**src/rtl/mem_bus_arbiter_if.sv**
```systemverilog
// rtl/mem_bus_arbiter_if.sv - requester and external bus signals shared by the arbiter and its peers
interface mem_bus_arbiter_if;
    logic        I_req;
    logic [15:0] I_addr;
    logic [7:0]  I_data;
    logic        I_wait;

    logic [15:0] D_addr;
    logic [7:0]  D_wdata;
    logic        D_MREQ;
    logic        D_IORQ;
    logic        D_RD;
    logic        D_WR;
    logic [7:0]  D_rdata;
    logic        D_wait;

    logic [15:0] B_addr;
    logic [7:0]  B_wdata;
    logic [7:0]  B_rdata;
    logic        B_MREQ;
    logic        B_IORQ;
    logic        B_RD;
    logic        B_WR;
    logic        B_ready;

    logic        grant_I;
    logic        grant_D;
    logic        err;

    modport master (
        output I_req, I_addr, D_addr, D_wdata, D_MREQ, D_IORQ, D_RD, D_WR, B_rdata, B_ready,
        input  I_data, I_wait, D_rdata, D_wait, B_addr, B_wdata, B_MREQ, B_IORQ, B_RD, B_WR,
               grant_I, grant_D, err
    );

    modport slave (
        input  I_req, I_addr, D_addr, D_wdata, D_MREQ, D_IORQ, D_RD, D_WR, B_rdata, B_ready,
        output I_data, I_wait, D_rdata, D_wait, B_addr, B_wdata, B_MREQ, B_IORQ, B_RD, B_WR,
               grant_I, grant_D, err
    );
endinterface

```
**src/rtl/mem_bus_arbiter.sv**
```systemverilog
// rtl/mem_bus_arbiter.sv - two-requester bus arbiter with D-port priority, fetch anti-starvation and bus watchdog
module mem_bus_arbiter #(
    parameter int STARVE_MAX = 4,
    parameter int TIMEOUT    = 64
) (
    input  logic              CLK,
    input  logic              RST,
    mem_bus_arbiter_if.slave  bus
);
    localparam int SW = $clog2(STARVE_MAX + 1);
    localparam int WW = (TIMEOUT > 1) ? $clog2(TIMEOUT) : 1;
    localparam logic [SW-1:0] STARVE_SAT = SW'(STARVE_MAX);
    localparam logic [WW-1:0] WD_LAST    = WW'(TIMEOUT - 1);

    typedef enum logic [1:0] {ST_IDLE, ST_D_XFER, ST_I_XFER} state_t;

    state_t        r_state;
    state_t        w_next_state;
    logic [SW-1:0] r_starve;
    logic [WW-1:0] r_wdog;
    logic          r_err;
    logic [15:0]   r_b_addr;
    logic [7:0]    r_b_wdata;
    logic          r_b_mreq, r_b_iorq, r_b_rd, r_b_wr;

    logic w_d_req, w_d_valid, w_d_conflict;
    logic w_in_xfer, w_wd_expire, w_complete, w_timeout;
    logic w_grant_d, w_grant_i;
    logic [7:0] w_rd_val;

    always_comb begin
        w_d_req      = bus.D_MREQ | bus.D_IORQ;
        w_d_valid    = (bus.D_MREQ ^ bus.D_IORQ) & (bus.D_RD ^ bus.D_WR);
        w_d_conflict = w_d_req & ((bus.D_MREQ & bus.D_IORQ) | (bus.D_RD & bus.D_WR));
        w_in_xfer    = (r_state != ST_IDLE);
        w_wd_expire  = w_in_xfer & (r_wdog == WD_LAST);
        // A dead slave is treated as a completion so the requester never hangs
        w_complete   = w_in_xfer & (bus.B_ready | w_wd_expire);
        w_timeout    = w_wd_expire & ~bus.B_ready;
        w_rd_val     = w_timeout ? 8'hFF : (r_b_rd ? bus.B_rdata : 8'h00);
    end

    always_comb begin
        w_next_state = r_state;
        w_grant_d    = 1'b0;
        w_grant_i    = 1'b0;
        case (r_state)
            ST_IDLE: begin
                if (w_d_valid && bus.I_req) begin
                    if (r_starve >= STARVE_SAT) w_grant_i = 1'b1;
                    else                        w_grant_d = 1'b1;
                end else if (w_d_valid) begin
                    w_grant_d = 1'b1;
                end else if (bus.I_req) begin
                    w_grant_i = 1'b1;
                end
                if (w_grant_d)      w_next_state = ST_D_XFER;
                else if (w_grant_i) w_next_state = ST_I_XFER;
            end
            ST_D_XFER, ST_I_XFER: begin
                if (w_complete) w_next_state = ST_IDLE;
            end
            default: w_next_state = ST_IDLE;
        endcase
    end

    always_ff @(posedge CLK) begin
        if (RST) r_state <= ST_IDLE;
        else     r_state <= w_next_state;
    end

    always_ff @(posedge CLK) begin
        if (RST) begin
            r_b_addr  <= 16'h0000;
            r_b_wdata <= 8'h00;
            r_b_mreq  <= 1'b0;
            r_b_iorq  <= 1'b0;
            r_b_rd    <= 1'b0;
            r_b_wr    <= 1'b0;
        end else if (w_grant_d) begin
            r_b_addr  <= bus.D_addr;
            r_b_wdata <= bus.D_wdata;
            r_b_mreq  <= bus.D_MREQ;
            r_b_iorq  <= bus.D_IORQ;
            r_b_rd    <= bus.D_RD;
            r_b_wr    <= bus.D_WR;
        end else if (w_grant_i) begin
            r_b_addr  <= bus.I_addr;
            r_b_wdata <= 8'h00;
            r_b_mreq  <= 1'b1;
            r_b_iorq  <= 1'b0;
            r_b_rd    <= 1'b1;
            r_b_wr    <= 1'b0;
        end else if (w_complete) begin
            r_b_addr  <= 16'h0000;
            r_b_wdata <= 8'h00;
            r_b_mreq  <= 1'b0;
            r_b_iorq  <= 1'b0;
            r_b_rd    <= 1'b0;
            r_b_wr    <= 1'b0;
        end
    end

    always_ff @(posedge CLK) begin
        if (RST) begin
            r_starve <= '0;
            r_wdog   <= '0;
            r_err    <= 1'b0;
        end else begin
            r_err <= r_err | w_d_conflict | w_timeout;
            if (w_grant_i)
                r_starve <= '0;
            else if (w_grant_d && bus.I_req && r_starve < STARVE_SAT)
                r_starve <= r_starve + 1'b1;
            if (w_in_xfer && !w_complete && r_wdog != WD_LAST)
                r_wdog <= r_wdog + 1'b1;
            else if (!w_in_xfer || w_complete)
                r_wdog <= '0;
        end
    end

    assign bus.B_addr  = r_b_addr;
    assign bus.B_wdata = r_b_wdata;
    assign bus.B_MREQ  = r_b_mreq;
    assign bus.B_IORQ  = r_b_iorq;
    assign bus.B_RD    = r_b_rd;
    assign bus.B_WR    = r_b_wr;
    assign bus.grant_D = (r_state == ST_D_XFER);
    assign bus.grant_I = (r_state == ST_I_XFER);
    assign bus.err     = r_err;
    assign bus.D_rdata = ((r_state == ST_D_XFER) && w_complete) ? w_rd_val : 8'h00;
    assign bus.I_data  = ((r_state == ST_I_XFER) && w_complete) ? w_rd_val : 8'h00;
    assign bus.D_wait  = w_d_req & ~((r_state == ST_D_XFER) & w_complete);
    assign bus.I_wait  = bus.I_req & ~((r_state == ST_I_XFER) & w_complete);
endmodule

```
**src/flat_wrapper.sv**
```systemverilog
// flat-port wrapper written by rule: the top's interface ports become plain ports
module mem_bus_arbiter_flat 
#(
    parameter int STARVE_MAX = 4,
    parameter int TIMEOUT    = 64
)
  (CLK, RST, bus_I_req, bus_I_addr, bus_D_addr, bus_D_wdata, bus_D_MREQ, bus_D_IORQ, bus_D_RD, bus_D_WR, bus_B_rdata, bus_B_ready, bus_I_data, bus_I_wait, bus_D_rdata, bus_D_wait, bus_B_addr, bus_B_wdata, bus_B_MREQ, bus_B_IORQ, bus_B_RD, bus_B_WR, bus_grant_I, bus_grant_D, bus_err);
  mem_bus_arbiter_if bus_i ();
  input  logic CLK;
  input  logic RST;
  input wire logic [$bits(bus_i.I_req)-1:0] bus_I_req;
  input wire logic [$bits(bus_i.I_addr)-1:0] bus_I_addr;
  input wire logic [$bits(bus_i.D_addr)-1:0] bus_D_addr;
  input wire logic [$bits(bus_i.D_wdata)-1:0] bus_D_wdata;
  input wire logic [$bits(bus_i.D_MREQ)-1:0] bus_D_MREQ;
  input wire logic [$bits(bus_i.D_IORQ)-1:0] bus_D_IORQ;
  input wire logic [$bits(bus_i.D_RD)-1:0] bus_D_RD;
  input wire logic [$bits(bus_i.D_WR)-1:0] bus_D_WR;
  input wire logic [$bits(bus_i.B_rdata)-1:0] bus_B_rdata;
  input wire logic [$bits(bus_i.B_ready)-1:0] bus_B_ready;
  output wire logic [$bits(bus_i.I_data)-1:0] bus_I_data;
  output wire logic [$bits(bus_i.I_wait)-1:0] bus_I_wait;
  output wire logic [$bits(bus_i.D_rdata)-1:0] bus_D_rdata;
  output wire logic [$bits(bus_i.D_wait)-1:0] bus_D_wait;
  output wire logic [$bits(bus_i.B_addr)-1:0] bus_B_addr;
  output wire logic [$bits(bus_i.B_wdata)-1:0] bus_B_wdata;
  output wire logic [$bits(bus_i.B_MREQ)-1:0] bus_B_MREQ;
  output wire logic [$bits(bus_i.B_IORQ)-1:0] bus_B_IORQ;
  output wire logic [$bits(bus_i.B_RD)-1:0] bus_B_RD;
  output wire logic [$bits(bus_i.B_WR)-1:0] bus_B_WR;
  output wire logic [$bits(bus_i.grant_I)-1:0] bus_grant_I;
  output wire logic [$bits(bus_i.grant_D)-1:0] bus_grant_D;
  output wire logic [$bits(bus_i.err)-1:0] bus_err;
  assign bus_i.I_req = bus_I_req;
  assign bus_i.I_addr = bus_I_addr;
  assign bus_i.D_addr = bus_D_addr;
  assign bus_i.D_wdata = bus_D_wdata;
  assign bus_i.D_MREQ = bus_D_MREQ;
  assign bus_i.D_IORQ = bus_D_IORQ;
  assign bus_i.D_RD = bus_D_RD;
  assign bus_i.D_WR = bus_D_WR;
  assign bus_i.B_rdata = bus_B_rdata;
  assign bus_i.B_ready = bus_B_ready;
  assign bus_I_data = bus_i.I_data;
  assign bus_I_wait = bus_i.I_wait;
  assign bus_D_rdata = bus_i.D_rdata;
  assign bus_D_wait = bus_i.D_wait;
  assign bus_B_addr = bus_i.B_addr;
  assign bus_B_wdata = bus_i.B_wdata;
  assign bus_B_MREQ = bus_i.B_MREQ;
  assign bus_B_IORQ = bus_i.B_IORQ;
  assign bus_B_RD = bus_i.B_RD;
  assign bus_B_WR = bus_i.B_WR;
  assign bus_grant_I = bus_i.grant_I;
  assign bus_grant_D = bus_i.grant_D;
  assign bus_err = bus_i.err;
  mem_bus_arbiter #(.STARVE_MAX(STARVE_MAX), .TIMEOUT(TIMEOUT)) u_core (.CLK(CLK), .RST(RST), .bus(bus_i));
endmodule
```
**config.mk**
```make
export PLATFORM = asap7
export DESIGN_NAME = mem_bus_arbiter_flat
export DESIGN_NICKNAME = d
export VERILOG_FILES = /design/src/rtl/mem_bus_arbiter_if.sv /design/src/rtl/mem_bus_arbiter.sv /design/src/flat_wrapper.sv
export SDC_FILE = /design/constraint.sdc
export NUM_CORES = 1
export LEC_CHECK = 0
export BUFFER_PORTS_ARGS = -buffer_cell BUFx4_ASAP7_75t_R
export CORE_ASPECT_RATIO = 0.9
export CORE_MARGIN = 1
export CORE_UTILIZATION = 49
export CORNER = WC
export DETAILED_ROUTE_END_ITERATION = 10
export PLACE_DENSITY = 0.81
export SYNTH_ARGS = -nofsm -noshare
export SYNTH_HDL_FRONTEND = slang
export SYNTH_SLANG_ARGS = --single-unit
```
**constraint.sdc**
```tcl
# times in ps, capacitances in fF
create_clock -name CLK -period 400 [get_ports CLK]
set_input_delay 0 -clock CLK [delete_from_list [all_inputs] [get_ports CLK]]
set_output_delay 0 -clock CLK [all_outputs]
set_load 1 [all_outputs]
```
==> metrics, run 1 <==
largest net degree at the start of global routing=30; Yosys Warn Count=1; Clock Latency Late Sink=83 ps; launch point of the worst path=u_core.r_wdog[2]$_SDFF_PP0_; count leader, synth=DFFHQNx1; final setup fails=18; global-route wire length before repair=1260 µm; grt ovf=0; DRT antenna net count=0; Worst Path Required=400 ps; fin crit period=422 ps; filler instances=303; clk buf depth=2; Tcrit/Tclk final=105%; placed standard-cell area=43.0 µm²; CP Launch Type=flip-flop; Tot Pwr=240 µW; Row Count=27; detailed-route vias per instance=6.24; commonest cells in the netlist=40 x DFFHQNx1, 38 x INVx1, 27 x OA21x2; syn_area_per_cell=0.128 µm²; Hold Violations, Final=0; Starting Density=51.5%; Post-synth ARST share=0%; Max Fclk=2370 MHz; area grow syn2layout=53.6%; Cell Area, Synth=31.4 µm²; slowest CP cell=DFFHQNx1; NumNets Final=464; Slew @ Worst Pin=158 ps; critical setup path kind=reg -> out; Layout Skew=10.6 ps; crit-path max cell delay=95 ps; Die X=10.4 µm; vias in the first global route=2884; cells after synthesis=246; CTS tree=done; DP HPWL=562 µm; pwr dens=4960 nW/µm²; core area=61.0 µm²; Final WS setup=-21.8 ps; DP Worst Slack=37.6 ps; number of port buffers=104; via count=2887; Seq cells post-synth=40; Distinct cells, synth=29; biggest area consumer among synthesized cells=DFFHQNx1; Slew Limit Fails=0; fin util=79.2%; P_leak=734 nW; share of layout cells above drive strength 1=63.3%; setup TNS=-345 ps; DIE AREA=100 µm²; initial DRC count=55; max cap viols=0; post-synth top area share=37.1%; Die Ht=9.60 µm; Root Buffer=BUFx2; worst path cell trace=OR4x1 -> OAI21x1 -> AND2x4 -> AND2x2 -> BUFx4; Primary FF master, synth=DFFHQNx1; Final Cell Area=48.3 µm²; DRT Pass-1 Iters=2; status=complete, but fails checks; register area share after synthesis=37.1%; All-Layer GR Usage=9.70%; CTS buffer count=5; syn_nets=302; Slew Limit Headroom=50.7%; unrepaired setup endpoints after global routing=true; dominant cells by area after synthesis=DFFHQNx1 37%, AO22x1 9.6%, OA21x2 8.8%; wire per inst=1.72 µm; reg2reg start=u_core.r_wdog[2]$_SDFF_PP0_; final WL=796 µm; Worst-path clk slew=64 ps; IO Count=105; worst vdd ir=1920 µV; # diodes=0; CTS H-Tree Depth=2; CP endpoint kind=primary output; worst-path maximum fanout=9; Worst Hold Class=in -> reg; Hold Crit Start=bus_D_wdata[0]; failing checks=negative setup slack; data arrival time of the critical path=422 ps; DRC viols=0; RePlAce Congestion=0.553; CTS Sinks=40
state kept, by name (all words and copies together), names as in the netlist:
signal              flops
u_core.bus.B_IORQ       1
u_core.r_state          2
u_core.bus.B_wdata      8
u_core.bus.B_addr      16
u_core.bus.B_MREQ       1
u_core.r_wdog           6
u_core.bus.B_RD         1
u_core.bus.B_WR         1
u_core.r_starve         3
u_core.bus.err          1
cells by family after synthesis:
kind of cell	synth area share, %
AOI/OAI and AO/OA	33.3
xor gates and xnor gates	3.06
and+or+nand+nor	16.6
DFF	37.1
buffers and inverters	9.97
report_power, final:
part	internal (mW)	switching (mW)	total [mW]
registers	0.102	0.00251	0.104
logic	0.0449	0.0303	0.0758
clock network	0.0279	0.0318	0.0597
total	0.174	0.0646	0.240
placed cells by master, fill, tap and decap left out, types with 2 or more instances in the layout:
master    instances
BUFx4           102
BUFx2            71
DFFHQNx1         40
INVx1            38
OA21x2           28
AND2x2           24
AO22x1           23
AND3x1           14
AO22x2           10
AO21x1            9
NOR2x1            7
OA211x2           6
OAI21x1           3
XNOR2x2           3
XOR2x2            3
NAND2x1           3
OR2x2             2
AND2x4            2
AOI21x1           2
OR3x1             2
AOI221x1          2
AO32x1            2
BUFx10            2
BUFx4f            2
per-stage QoR:
step / hold slack, ps / cells
after floorplan: -7.00 / 246
after global placement: 26.9 / 398
after detailed placement: 27.4 / 398
after CTS: 0.979 / 457
after global routing: 1.22 / 463
final: 5.59 / 463
path summary, 6_finish.rpt:
check,end,slack [ps],cells after the start
max reg2reg,u_core.bus.B_WR$_SDFFE_PP0P_,5,6
min,u_core.bus.B_wdata[0]$_SDFFE_PP0P_,6,4
min reg2reg,u_core.r_wdog[5]$_SDFF_PP0_,75,1
max,bus_I_data[4],-22,5
per-layer routing:
| metal | vias to the layer above | track usage [%] | share of wire, % | routed length [µm] |
|---|---|---|---|---|
| M7 | - | 0 | 0 | 0 |
| M6 | 0 | 0 | 0 | 0 |
| M5 | 0 | 2.73 | 4.0 | 32 |
| M4 | 45 | 5.78 | 13 | 106 |
| M3 | 205 | 19.7 | 46 | 369 |
| M2 | 1469 | 19.2 | 36 | 287 |
| M1 | 1168 | - | - | - |
final cells by class:
type | count | area, µm² | share of cell area, %
tap | 54 | 1.57 | 3.26
timing repair buffer | 171 | 15.5 | 32.2
inverter | 38 | 1.66 | 3.44
clock inverter | 1 | 0.102 | 0.211
multi-input combinational | 152 | 17.0 | 35.2
sequential | 40 | 11.7 | 24.1
clock buffer | 7 | 0.773 | 1.60
worst max-delay path, delay by kind of cell (launching register included):
family,cells,cell delay (ps)
flops,1,95
compound gates,1,43
simple gates,3,166
buf+inv,1,33
timing repair:
item                                    4_1_cts  5_1_grt
hold buffers                                 49        3
endpoints found under the setup margin       18       39
resized for setup                             5        1
endpoints found under the hold margin        30        3
gates cloned                                  0        1
setup buffers                                 2        2
pin swaps                                     1        1
Power figures use the tool's default switching activity.
==> run 2, diff against run 1 <==
--- a/config.mk
+++ b/config.mk
@@ -8,10 +8,9 @@
 export BUFFER_PORTS_ARGS = -buffer_cell BUFx4_ASAP7_75t_R
 export CORE_ASPECT_RATIO = 0.9
 export CORE_MARGIN = 1
-export CORE_UTILIZATION = 49
+export CORE_UTILIZATION = 25
 export CORNER = WC
 export DETAILED_ROUTE_END_ITERATION = 10
-export PLACE_DENSITY = 0.81
 export SYNTH_ARGS = -nofsm -noshare
 export SYNTH_HDL_FRONTEND = slang
 export SYNTH_SLANG_ARGS = --single-unit
==> run 2 against run 1 <==
  * The run still ends with negative setup slack unresolved
  * Core utilization is 39 points lower
  * Die area is 74% higher
  * Routed wire length is 4.1% higher
  * Sequential power hardly changed
  * Count of clock-buffer cells in the layout is 1 higher
  * Clock skew is 3.7 ps lower
  * Sequential cell count stayed put
  * Clock power is 14% higher
  * Sequential share of layout area is 0.45 points lower
  * Hold slack worse by 1.4 ps
  * First-iteration DRC count is 33% lower
  * Final cell count is 3.2% higher
  * Critical path type unchanged
  * Highest routed layer unchanged
==> metrics, run 2 (same netlist as run 1, synthesis figures left out) <==
status=complete, but fails checks; failing checks=negative setup slack; CTS H-Tree Depth=2 (unchanged); area grow syn2layout=56.6%; reg2reg start=u_core.r_wdog[2]$_SDFF_PP0_; placed standard-cell area=43.6 µm² (+1.5%); max FFs per register=16 (unchanged); Final Cell Area=49.2 µm² (+1.9%); final WL=829 µm (+4.1%); All-Layer GR Usage=5.73% (-4.0 points); Worst-path clk slew=38 ps (-25 ps); highest-count cells in the layout ignoring fill and taps=91 x BUFx4, 56 x BUFx2, 40 x DFFHQNx1; grt ovf=0 (unchanged); DRT antenna net count=0 (unchanged); M2 global-route usage=13.3% (-5.9 points); CP endpoint kind=primary output; CP Launch Type=flip-flop; core area=124 µm² (+100%); Worst Path Required=400 ps (about the same); fin crit period=403 ps (-18.4 ps); GR Util M3=9.92% (-9.7 points); final setup fails=16 (-2); CTS tree=done; P_leak=770 nW (+4.9%); Worst Hold Depth=3 (-1); Final WS setup=-3.36 ps (+18.4 ps); via count=2781 (-3.7%); NumNets Final=455 (-1.9%); Slew @ Worst Pin=145 ps (-13.1 ps); Starting Density=25.4% (-26 points); worst path cell trace=BUFx3 -> AO21x1 -> NOR3x2 -> AO21x1 -> AND2x2 -> BUFx6f; M4 Usage GRT=3.53% (-2.3 points); DP HPWL=610 µm (+8.6%); Hold Violations, Final=0 (unchanged); IO Count=105 (unchanged); unrepaired setup endpoints after global routing=true; launch point of the worst path=u_core.r_state[0]$_SDFFE_PP0P_; number of port buffers=104 (unchanged); Slew Limit Headroom=54.8% (+4.1 points); crit-path max cell delay=88 ps (-7 ps); wire per inst=1.73 µm (+0.88%); DRC viols=0 (unchanged); Slew Limit Fails=0 (unchanged); Row Count=39 (+44%); vias in the first global route=2698 (-6.4%); largest net degree at the start of global routing=30 (unchanged); Layout Skew=6.96 ps (-3.68 ps); Worst Hold Class=in -> reg; CTS Sinks=40 (unchanged); Max Fclk=2480 MHz (+4.6%); share of layout cells above drive strength 1=62.7% (-0.58 points); DP Worst Slack=33.3 ps (-4.28 ps); Tcrit/Tclk final=101% (-4.6 points); max cap viols=0 (unchanged); Hold WS=4.24 ps (-1.35 ps); detailed-route vias per instance=5.82 (-6.7%); Die Ht=12.6 µm (+32%); initial DRC count=37 (-33%); Reg2Reg Depth=5 (-1); slowest CP cell=DFFHQNx1; global-route wire length before repair=1320 µm (+4.4%); CP most frequent cell=AO21x1; Hold Crit Start=bus_D_RD; DRT Pass-1 Iters=4 (+2); Tot Pwr=247 µW (+3.1%); DIE AREA=175 µm² (+74%); commonest non-fill, non-tap cell in the layout=BUFx4; data arrival time of the critical path=403 ps (-18 ps); CTS buffer count=5 (unchanged); Die X=13.8 µm (+32%); pwr dens=5020 nW/µm² (+1.2%); clk buf depth=2 (unchanged); Clock Latency Late Sink=82 ps (about the same); critical setup path kind=reg -> out; # diodes=0 (unchanged); GRT Max-Usage Layer=M2; worst-path maximum fanout=9 (unchanged); Root Buffer=BUFx4; fin util=39.7% (-39 points); worst vdd ir=1390 µV (-27%); RePlAce Congestion=0.586 (+6.1%)
[run 2: cell types whose count changed in the layout (fill, tap and decap cells not counted), moves of 2 or more]
cell and delta:
BUFx4 -11, BUFx6f +16, BUFx2 -15, BUFx3 +2
[run 2: layer usage]
| metal | part of all wire (%) | wire, µm |
|---|---|---|
| M2 | 41 | 340 |
| M4 | 13 | 108 |
| M5 | 4.0 | 33 |
| M6 | 0 | 0 |
| M3 | 42 | 345 |
| M7 | 0 | 0 |
[run 2: worst max-delay path, delay by kind of cell (launching register included)]
family	cells	cell delay, ps
AO/OA/AOI/OAI	2	90
buffers and inverters	2	68
AND/OR/NAND/NOR	2	74
flip-flops	1	88
[run 2: cell type report]
class | instances | area [µm²]
clock buffers | 8 | 1.04
fillers | 596 | 74.7
inverters | 38 | 1.66
multi-input cells | 151 | 16.9
flip-flops and latches | 40 | 11.7
well taps | 78 | 2.27
repair buffers | 163 | 15.7
[run 2: repair_timing]
| action | in CTS | in global routing |
|---|---|---|
| pin swaps | 2 | 1 |
| cloned | 0 | 0 |
| resized for setup | 23 | 18 |
| hold buffers | 45 | 0 |
| setup buffers | 2 | 2 |
| endpoints found under the hold margin | 31 | 0 |
| endpoints found under the setup margin | 18 | 41 |
[run 2: stage by stage]
stage | cells | setup TNS [ps]
after CTS | 476 | -66.1
after floorplan | 246 | 0
after global placement | 421 | 0
final | 478 | -23.7
after detailed placement | 421 | 0
after global routing | 478 | -296
[run 2: power breakdown]
group	internal, mW	total (mW)	switching (mW)	leakage (nW)
clock network	0.0376	0.0681	0.0305	18.6
logic	0.0440	0.0748	0.0301	647
registers	0.102	0.104	0.00231	105
total	0.184	0.247	0.0629	770
[run 2: path summary, 6_finish.rpt]
check                                            end  slack (ps)
setup reg to reg  u_core.bus.B_addr[14]$_SDFFE_PP0P_          10
hold / removal          u_core.bus.B_RD$_SDFFE_PP0P_           4
setup / recovery                       bus_I_data[0]          -3
hold reg to reg          u_core.r_wdog[5]$_SDFF_PP0_          75
==> run 3, diff against run 2 <==
==> constraint.sdc (replaced) <==
# times in ps, capacitances in fF
create_clock -name CLK -period 335 [get_ports CLK]
set_input_delay 0 -clock CLK [delete_from_list [all_inputs] [get_ports CLK]]
set_output_delay 0 -clock CLK [all_outputs]
set_load 1 [all_outputs]
==> run 3 against run 2 <==
  * The flow still finishes with violations (negative setup slack)
  * Critical path depth unchanged
  * Non-clock buffer count up 16
  * First-iteration DRC count up 41%
  * Critical path type unchanged
  * Critical endpoint is now bus_D_rdata[6]
  * Largest power group unchanged
  * Highest routed layer unchanged
==> metrics, run 3 (same netlist as run 1, synthesis figures left out) <==
max FFs per register=16 (unchanged); global-route wire length before repair=1340 µm (+1.1%); commonest non-fill, non-tap cell in the layout=BUFx4; Tcrit/Tclk final=121%; Hold Violations, Final=0 (unchanged); fin crit period=405 ps; NumNets Final=472 (+3.7%); All-Layer GR Usage=5.80% (+0.069 points); CTS buffer count=5 (unchanged); via count=2860 (+2.8%); Worst Path Required=335 ps (-65 ps); placed standard-cell area=44.7 µm² (+2.5%); status=complete, but fails checks; max cap viols=0 (unchanged); DIE AREA=175 µm² (unchanged); CP Launch Type=flip-flop; Cell Count, Final, Fillers Out=495 (+3.6%); Worst Hold Class=in -> reg; Row Count=39 (unchanged); vias in the first global route=2804 (+3.9%); Slew Limit Fails=0 (unchanged); CP endpoint kind=primary output; clk buf depth=2 (unchanged); Hold WS=2.78 ps (-1.46 ps); Slew @ Worst Pin=91.5 ps (-53.0 ps); final setup fails=50 (+34); Final Cell Area=51.0 µm² (+3.6%); Slew Limit Headroom=71.4% (+17 points); DP Worst Slack=-11.8 ps (-45.1 ps); share of layout cells above drive strength 1=64.7% (+2.0 points); Die Ht=12.6 µm (unchanged); IO Count=105 (unchanged); CTS Sinks=40 (unchanged); core area=124 µm² (unchanged); largest net degree at the start of global routing=18 (-40%); grt ovf=0 (unchanged); CTS H-Tree Depth=2 (unchanged); unrepaired setup endpoints after global routing=true; final WL=843 µm (+1.7%); Clock Latency Late Sink=81 ps (about the same); DRT antenna net count=0 (unchanged); data arrival time of the critical path=405 ps (+2 ps); pwr dens=5700 nW/µm² (+13%); initial DRC count=52 (+41%); placed cells=432 (+2.6%); # diodes=0 (unchanged); Root Buffer=BUFx4; Worst-path clk slew=36 ps (-2 ps); Max Fclk=2470 MHz; DP HPWL=611 µm (+0.25%); detailed-route vias per instance=5.78 (-0.69%); number of port buffers=104 (unchanged); P_leak=810 nW (+5.2%); DRC viols=0 (unchanged); RePlAce Congestion=0.579 (-1.2%); critical setup path kind=reg -> out; Final WS setup=-70.3 ps (-66.9 ps); worst vdd ir=2120 µV (+52%); CTS tree=done; wire per inst=1.70 µm (-1.8%); Starting Density=25.4% (unchanged); DRT Pass-1 Iters=3 (-1); worst-path maximum fanout=4 (-5); failing checks=negative setup slack; Die X=13.8 µm (unchanged); area grow syn2layout=62.1%; setup TNS=-1768 ps (-1744 ps); Layout Skew=6.05 ps (-0.910 ps); highest-count cells in the layout ignoring fill and taps=91 x BUFx4, 65 x BUFx2, 40 x DFFHQNx1
==> run 3: cell types whose count changed in the layout (fill, tap and decap cells not counted), moves of 2 or more <==
| cell | change |
|---|---|
| BUFx2 | +9 |
| BUFx6f | +5 |
| BUFx3 | +4 |
| BUFx4f | -2 |
==> run 3: area by class of cell <==
type	instances	area, µm²
Inverter	38	1.68
Fill cell	609	73.0
Clock buffer	7	0.787
Timing Repair Buffer	179	17.2
Tap cell	78	2.27
Multi-Input combinational cell	152	17.3
Sequential cell	40	11.7
Clock inverter	1	0.0729
==> run 3: power by group <==
group,internal [mW],switching [mW],total (mW)
sequential,0.122,0.00264,0.124
combinational,0.0575,0.0379,0.0961
clock,0.0341,0.0358,0.0700
==> run 3: critical path, stage by stage (launching register included) <==
cell and delay, ps:
DFFHQNx1 88, OR4x1 80, NOR3x1 33, BUFx3 39, AO21x1 28, AND2x2 33, BUFx6f 23
==> run 3: path summary, 6_finish.rpt <==
check	slack (ps)	endpoint	from	cells past startpoint
setup reg to reg	-30	u_core.bus.B_wdata[1]$_SDFFE_PP0P_	u_core.r_wdog[3]$_SDFF_PP0_	6
setup / recovery	-70	bus_D_rdata[6]	u_core.r_wdog[3]$_SDFF_PP0_	6
hold / removal	3	u_core.bus.err$_SDFF_PP0_	bus_D_RD	4
hold reg to reg	76	u_core.r_wdog[5]$_SDFF_PP0_	u_core.r_wdog[5]$_SDFF_PP0_	1
==> run 3: metal layers <==
metal / routed length (µm) / share of wire [%] / global-route usage, % / up-vias
M7: 0 / 0 / 0 / -
M6: 0 / 0 / 0 / 0
M5: 36 / 4.3 / 1.93 / 0
M4: 95 / 11 / 3.19 / 45
M3: 361 / 43 / 10.1 / 157
M2: 349 / 41 / 13.5 / 1473
M1: - / - / - / 1185
==> run 3: per-stage QoR <==
step           total power, mW  utilization (%)
2_1_floorplan            0.178                -
3_3_place_gp             0.210             36.1
3_5_place_dp             0.210             36.1
4_1_cts                  0.290             40.7
5_1_grt                  0.300             41.1
6_report                 0.291             41.1
==> run 3: what timing repair did <==
action | in CTS | in global routing
hold buffers | 45 | 0
setup buffers | 6 | 1
pin swaps | 4 | 7
endpoints found under the hold margin | 28 | 0
gates cloned | 2 | 1
gates resized for setup | 41 | 9
setup endpoints to repair | 45 | 57
